**src/rtl/metaframe_sync.sv**
```systemverilog
// Metaframe alignment for a 64B/67B lane: hunts for the sync word, verifies its
// period over several metaframes, and forwards payload words once locked.
module metaframe_sync #(
  parameter int METAFRAME_LEN = 2048,
  parameter int LOCK_CNT      = 4,
  parameter int LOSS_CNT      = 4
) (
  input  logic        USER_CLK,
  input  logic        SYSTEM_RESET,
  input  logic [63:0] DATA_IN,
  input  logic [1:0]  HEADER_IN,
  input  logic        DATA_IN_VALID,
  input  logic        LOCKED_IN,
  output logic [63:0] DATA_OUT,
  output logic        CTRL_OUT,
  output logic        DATA_OUT_VALID,
  output logic        FRAME_LOCKED,
  output logic        METAFRAME_START,
  output logic [57:0] SCRAM_STATE,
  output logic [1:0]  DIAG_STATUS,
  output logic        HDR_ERR,
  output logic [7:0]  SYNC_ERR_CNT
);

  localparam logic [63:0] SYNC_WORD = 64'h78F6_78F6_78F6_78F6;
  localparam logic [63:0] SKIP_WORD = 64'h1E1E_1E1E_1E1E_1E1E;
  localparam logic [5:0]  SCRAM_TAG = 6'b001010;
  localparam logic [5:0]  DIAG_TAG  = 6'b011001;
  localparam logic [15:0] LAST_POS  = 16'(METAFRAME_LEN - 1);
  localparam logic [15:0] LOCK_TGT  = 16'(LOCK_CNT);
  localparam logic [15:0] LOSS_TGT  = 16'(LOSS_CNT);

  typedef enum logic [1:0] {
    ST_HUNT   = 2'd0,
    ST_VERIFY = 2'd1,
    ST_LOCKED = 2'd2
  } state_t;

  state_t      state_r, state_nxt_s;
  logic [15:0] word_ctr_r, word_ctr_nxt_s;
  logic [15:0] good_r, good_nxt_s;
  logic [15:0] bad_r, bad_nxt_s;
  logic [7:0]  err_r, err_nxt_s;
  logic        start_nxt_s, dov_nxt_s, hdr_err_nxt_s;

  logic        is_ctrl_s, hdr_bad_s, is_sync_s, is_skip_s, is_scram_s, is_diag_s;
  logic        framing_s, on_pos_s;

  logic [63:0] dout_r;
  logic        ctrl_r, dov_r, locked_r, start_r, hdr_err_r;
  logic [57:0] scram_r;
  logic [1:0]  diag_r;

  // Framing words are only recognised behind a control header.
  assign is_ctrl_s  = (HEADER_IN == 2'b10);
  assign hdr_bad_s  = (HEADER_IN == 2'b00) || (HEADER_IN == 2'b11);
  assign is_sync_s  = is_ctrl_s && (DATA_IN == SYNC_WORD);
  assign is_skip_s  = is_ctrl_s && (DATA_IN == SKIP_WORD);
  assign is_scram_s = is_ctrl_s && (DATA_IN[63:58] == SCRAM_TAG);
  assign is_diag_s  = is_ctrl_s && (DATA_IN[63:58] == DIAG_TAG);
  assign framing_s  = is_sync_s || is_skip_s || is_scram_s || is_diag_s;
  assign on_pos_s   = (word_ctr_r == LAST_POS);

  // Framing state and position counters.
  always_ff @(posedge USER_CLK or posedge SYSTEM_RESET) begin
    if (SYSTEM_RESET) begin
      state_r    <= ST_HUNT;
      word_ctr_r <= 16'd0;
      good_r     <= 16'd0;
      bad_r      <= 16'd0;
      err_r      <= 8'd0;
    end else begin
      state_r    <= state_nxt_s;
      word_ctr_r <= word_ctr_nxt_s;
      good_r     <= good_nxt_s;
      bad_r      <= bad_nxt_s;
      err_r      <= err_nxt_s;
    end
  end

  // Next-state, counter and pulse decisions for the current input word.
  always_comb begin
    state_nxt_s    = state_r;
    word_ctr_nxt_s = word_ctr_r;
    good_nxt_s     = good_r;
    bad_nxt_s      = bad_r;
    err_nxt_s      = err_r;
    start_nxt_s    = 1'b0;
    dov_nxt_s      = 1'b0;
    hdr_err_nxt_s  = 1'b0;
    if (!LOCKED_IN) begin
      state_nxt_s    = ST_HUNT;
      word_ctr_nxt_s = 16'd0;
      good_nxt_s     = 16'd0;
      bad_nxt_s      = 16'd0;
    end else if (DATA_IN_VALID) begin
      hdr_err_nxt_s  = hdr_bad_s;
      word_ctr_nxt_s = on_pos_s ? 16'd0 : word_ctr_r + 16'd1;
      case (state_r)
        ST_HUNT: begin
          // The entry sync word defines the phase: it sits at the last position.
          word_ctr_nxt_s = 16'd0;
          if (is_sync_s) begin
            state_nxt_s = ST_VERIFY;
            good_nxt_s  = 16'd1;
            bad_nxt_s   = 16'd0;
            start_nxt_s = 1'b1;
          end else begin
            good_nxt_s  = 16'd0;
          end
        end
        ST_VERIFY: begin
          if (on_pos_s && is_sync_s) begin
            good_nxt_s  = good_r + 16'd1;
            start_nxt_s = 1'b1;
            if ((good_r + 16'd1) == LOCK_TGT) begin
              state_nxt_s = ST_LOCKED;
              bad_nxt_s   = 16'd0;
            end else begin
              state_nxt_s = ST_VERIFY;
            end
          end else if (on_pos_s) begin
            state_nxt_s    = ST_HUNT;
            word_ctr_nxt_s = 16'd0;
            good_nxt_s     = 16'd0;
            bad_nxt_s      = 16'd0;
          end else begin
            state_nxt_s = ST_VERIFY;
          end
        end
        ST_LOCKED: begin
          dov_nxt_s = !framing_s && !hdr_bad_s;
          if (on_pos_s && is_sync_s) begin
            bad_nxt_s   = 16'd0;
            start_nxt_s = 1'b1;
          end else if (on_pos_s) begin
            bad_nxt_s = bad_r + 16'd1;
            err_nxt_s = (err_r == 8'hFF) ? err_r : err_r + 8'd1;
            if ((bad_r + 16'd1) == LOSS_TGT) begin
              state_nxt_s    = ST_HUNT;
              word_ctr_nxt_s = 16'd0;
              good_nxt_s     = 16'd0;
              bad_nxt_s      = 16'd0;
            end else begin
              state_nxt_s = ST_LOCKED;
            end
          end else begin
            bad_nxt_s = bad_r;
          end
        end
        default: begin
          state_nxt_s    = ST_HUNT;
          word_ctr_nxt_s = 16'd0;
          good_nxt_s     = 16'd0;
          bad_nxt_s      = 16'd0;
        end
      endcase
    end else begin
      state_nxt_s = state_r;
    end
  end

  // Registered outputs; data and captured fields hold between qualifying words.
  always_ff @(posedge USER_CLK or posedge SYSTEM_RESET) begin
    if (SYSTEM_RESET) begin
      dout_r    <= 64'd0;
      ctrl_r    <= 1'b0;
      dov_r     <= 1'b0;
      locked_r  <= 1'b0;
      start_r   <= 1'b0;
      hdr_err_r <= 1'b0;
      scram_r   <= 58'd0;
      diag_r    <= 2'd0;
    end else begin
      dov_r     <= dov_nxt_s;
      start_r   <= start_nxt_s;
      hdr_err_r <= hdr_err_nxt_s;
      locked_r  <= (state_nxt_s == ST_LOCKED);
      if (dov_nxt_s) begin
        dout_r <= DATA_IN;
        ctrl_r <= is_ctrl_s;
      end
      if (DATA_IN_VALID && is_scram_s) begin
        scram_r <= DATA_IN[57:0];
      end
      if (DATA_IN_VALID && is_diag_s) begin
        diag_r <= DATA_IN[33:32];
      end
    end
  end

  assign DATA_OUT        = dout_r;
  assign CTRL_OUT        = ctrl_r;
  assign DATA_OUT_VALID  = dov_r;
  assign FRAME_LOCKED    = locked_r;
  assign METAFRAME_START = start_r;
  assign SCRAM_STATE     = scram_r;
  assign DIAG_STATUS     = diag_r;
  assign HDR_ERR         = hdr_err_r;
  assign SYNC_ERR_CNT    = err_r;

endmodule
```
**config.mk**
```make
export PLATFORM = asap7
export DESIGN_NAME = metaframe_sync
export DESIGN_NICKNAME = d
export VERILOG_FILES = /design/src/rtl/metaframe_sync.sv
export SDC_FILE = /design/constraint.sdc
export NUM_CORES = 1
export LEC_CHECK = 0
export BUFFER_PORTS_ARGS = -buffer_cell BUFx2_ASAP7_75t_R
export CAP_MARGIN = 20
export CELL_PAD_IN_SITES_DETAIL_PLACEMENT = 1
export CELL_PAD_IN_SITES_GLOBAL_PLACEMENT = 1
export CORE_ASPECT_RATIO = 1.2
export CORE_MARGIN = 2
export CORE_UTILIZATION = 30
export CORNER = TC
export DETAILED_ROUTE_END_ITERATION = 16
export GPL_TIMING_DRIVEN = 0
export PLACE_DENSITY = 0.6
export REMOVE_ABC_BUFFERS = 1
export SETUP_SLACK_MARGIN = 5.0
export SYNTH_ARGS = -nofsm -noshare
export SYNTH_HDL_FRONTEND = slang
export SYNTH_SLANG_ARGS = --single-unit
```
**constraint.sdc**
```tcl
# times in ps, capacitances in fF
create_clock -name USER_CLK -period 570 [get_ports USER_CLK]
set_input_delay 57 -clock USER_CLK [delete_from_list [all_inputs] [get_ports USER_CLK]]
set_output_delay 57 -clock USER_CLK [all_outputs]
set_load 5 [all_outputs]
```
==> parameters.txt <==
Parameter                              Value

Status
  Outcome ... completed

Synthesis
  Synth Flop Type ... DFFASRHQNx1_ASAP7_75t_R
  Syn_area_per_cell ... 0.1398 um^2
  Share of the yosys chip area belonging to registers ... 50.17%
  Area fraction of the dominant cell type after synthesis ... 50.17%
  Number of unique standard cell types used by synthesis ... 41
  Count of mapped cells out of synthesis ... 1011
  Library cell with the largest summed area after synthesis ... DFFASRHQNx1_ASAP7_75t_R
  Number of storage elements in the synthesis netlist ... 187
  Leading post-synthesis cells by cell area ... DFFASRHQNx1_ASAP7_75t_R, OA21x2_ASAP7_75t_R, INVx1_ASAP7_75t_R
  Count of synthesis-stage warnings from yosys ... 1
  Area of the mapped netlist ... 141.3 um^2
  Async SR Flop Fraction ... 100.0%

Die
  Area of the die ... 661.4 um^2
  Number of placed I/O pins ... 207
  Die H ... 27.77 um
  Die W ... 23.81 um
  Initial cell density of the core ... 30.52%
  Std cell rows ... 87
  Core outline area ... 463.0 um^2

Routing
  Number of nets with antenna violations after detailed routing ... 0
  DRC violation total after the first TritonRoute iteration ... 175
  Total via count after detailed routing ... 10610
  Number of vias per cell after detailed routing ... 6.478
  Average wire length per cell after detail routing ... 2.385 um
  Wire length on M3 ... 1925 um
  Sum of M4 wire segment lengths after detailed routing ... 405 um
  Pre-antenna DRT Iters ... 3
  DRC violations left ... 0
  Total Wirelength ... 3904 um
  Routed M2 length ... 1413 um

Power and ir drop
  Sw Ratio ... 30.61%
  Leakage power ... 157.4 nW
  Power density over the cells ... 4513 nW/um^2
  Clock Power Share ... 49.8%
  Worst VDD drop ... 0.002612 V
  Logic gate share of total power ... 15.2%
  Post-layout total power ... 819.4 uW
  Internal power of the cells ... 568.4 uW
  Net switching component of the power ... 250.8 uW
  Sequential power share ... 35.1%

Clocking
  CTS max path bufs ... 2
  Post-cts repair resize count ... 0
  Num CTS Buffers ... 17
  Clock Pin Slew Worst Setup and Hold Paths ... 15 ps
  Later-pin clock latency in the skew report ... 83 ps
  TritonCTS clock tree ... done
  Max H-tree Level ... 4
  Clk root buf ... BUFx8_ASAP7_75t_R
  Clock sinks ... 187

STA
  Highest attainable clock frequency ... 2.056 GHz
  Unrepaired setup endpoints after global routing ... false
  Worst clock skew ... 8.226 ps
  Setup violations, final ... 0
  Time the worst path needs with I/O delays and setup ... 486.4 ps
  Slew Limit Headroom ... 56.12%
  Final Hold Fails ... 0
  Accumulated negative setup slack ... 0 ps
  Final max-slew violation count ... 0
  Transition time at the pin with the least slew margin ... 140.4 ps
  Post-route fraction of the period consumed by the critical path ... 85.33%

Final layout
  Antenna Cells ... 0
  Final net count ... 1521
  Post-layout instance area ... 181.6 um^2
  Leading cell types in the layout, fill and taps excluded ... BUFx2_ASAP7_75t_R, INVx1_ASAP7_75t_R, DFFASRHQNx1_ASAP7_75t_R, TIEHIx1_ASAP7_75t_R, OA21x2_ASAP7_75t_R
  Final core area utilization ... 39.21%
  Most common cell after layout, fill and taps aside ... BUFx2_ASAP7_75t_R
  Area overhead of the layout relative to synthesis ... 28.48%
  Fraction of final layout cells sized beyond drive strength 1 ... 39.17%

GRT
  GRT Util Overall ... 7.164%
  Total grt overflow ... 0
  Maximum number of pins on one net before global-route repair ... 46
  Vias in the first global route ... 10410
  Wire length of the first global-routing pass ... 5908 um

Critical path
  Type of the setup path with the least slack ... reg2reg
  Data required time at the worst endpoint ... 629 ps
  Kind of capture point of the worst setup path ... flip-flop
  Crit path launch type ... flip-flop
  Arrival time worst endpoint ... 546 ps
  Worst-path fanout max ... 20
  FF-to-FF setup slack ... 84 ps

Placement
  Placed standard-cell area ... 170.5 um^2
  Post-DP HPWL ... 3024 um
  Port Buffers ... 206
  Final weighted congestion of routability-driven global placement ... 0.5501

Hold path
  Path type of the worst min-delay path ... in2reg

Run
  Max-Cap Viols ... 0
## final timing paths
path	startpoint	to	depth (start not counted)
min	DATA_IN[57]	SCRAM_STATE[57]$_DFFE_PP0P_	2
min reg2reg	bad_r[15]$_DFFE_PP0P_	bad_r[15]$_DFFE_PP0P_	1
max reg2reg	word_ctr_r[9]$_DFFE_PP0P_	good_r[15]$_DFFE_PP0P_	8
max in group asynchronous	SYSTEM_RESET	DATA_OUT[8]$_DFFE_PP0P_	7
min in group asynchronous	SYSTEM_RESET	DATA_OUT[21]$_DFFE_PP0P_	4
max	word_ctr_r[9]$_DFFE_PP0P_	good_r[15]$_DFFE_PP0P_	8
## stage by stage
stage | hold WS [ps] | std cells | setup slack (ps)
3_3_place_gp | 61.13 | 1533 | -431.8
4_1_cts | 0.2210 | 1636 | 69.88
5_1_grt | 0.3193 | 1637 | 65.25
2_1_floorplan | 58.63 | 1153 | -105.1
6_report | 4.467 | 1637 | 83.59
3_5_place_dp | 62.28 | 1552 | 12.35
## final cells by class
class | instances | area, um^2
fillers | 2919 | 281.4
flip-flops and latches | 187 | 70.89
multi-input cells | 575 | 57.69
repair buffers | 279 | 23.68
inverters | 204 | 8.981
tie cells | 187 | 8.179
clock buffers | 24 | 6.386
well taps | 174 | 5.074
clock inverters | 7 | 0.6707
## cells by family (layout without fill, tap and decap cells)
group,count (synthesis),in the layout,share of synthesized area [%]
and+or+nand+nor,353,353,23.56
adders and majority gates,1,1,0.09286
xor gates and xnor gates,15,15,1.702
DFF,187,187,50.17
buffers and inverters,248,514,8.976
other,1,187,0.03095
AOI/OAI and AO/OA,206,206,15.48
## per-layer routing
layer / GRT usage (%) / part of all wire, % / vias to the layer above
M3: 14.75 / 49 / 481
M2: 14.20 / 36 / 6003
M7: 0 / 0 / -
M6: 0 / 0 / 0
M1: - / - / 3980
M5: 2.254 / 4.1 / 0
M4: 3.838 / 10 / 141
## Yosys cell counts, types with 12 or more instances
cell type / count
INVx1_ASAP7_75t_R: 204
NAND2x1_ASAP7_75t_R: 92
AND5x1_ASAP7_75t_R: 18
DFFASRHQNx1_ASAP7_75t_R: 187
AND3x1_ASAP7_75t_R: 30
BUFx2_ASAP7_75t_R: 35
NOR2x1_ASAP7_75t_R: 20
OR2x2_ASAP7_75t_R: 75
OAI22x1_ASAP7_75t_R: 12
AND2x2_ASAP7_75t_R: 19
AO21x1_ASAP7_75t_R: 34
AND4x1_ASAP7_75t_R: 35
OA21x2_ASAP7_75t_R: 138
OR3x1_ASAP7_75t_R: 22
OR4x1_ASAP7_75t_R: 18
## critical path: stages (launching register included)
cell and delay, ps:
DFFASRHQNx1_ASAP7_75t_R 78, OR4x1_ASAP7_75t_R 45, OR4x1_ASAP7_75t_R 50, OR3x1_ASAP7_75t_R 44, AO21x1_ASAP7_75t_R 72, INVx1_ASAP7_75t_R 37, AND3x1_ASAP7_75t_R 64, AND5x1_ASAP7_75t_R 50
AO21x1_ASAP7_75t_R 18
## what timing repair did
action	CTS	global route
setup buffers	2	0
hold endpoints to repair	74	1
hold buffers	51	1
setup endpoints to repair	13	0
## power by group through the flow
stage          logic (mW)  clock network [mW]  registers, mW
6_report            0.124               0.408          0.287
5_1_grt             0.132               0.425          0.288
4_1_cts             0.126               0.414          0.287
3_5_place_dp        0.119                   0          0.293
3_3_place_gp        0.115                   0          0.296
2_1_floorplan      0.0758                   0          0.294
## sequential cells by signal (all words and copies together) (netlist names)
| register | flops |
|---|---|
| word_ctr_r | 16 |
| bad_r | 16 |
| good_r | 16 |
| state_r | 2 |
| HDR_ERR | 1 |
| METAFRAME_START | 1 |
| SCRAM_STATE | 58 |
| SYNC_ERR_CNT | 8 |
| DIAG_STATUS | 2 |
| CTRL_OUT | 1 |
| FRAME_LOCKED | 1 |
| DATA_OUT_VALID | 1 |
| DATA_OUT | 64 |
Note: power is estimated with default switching activity, not from simulation.
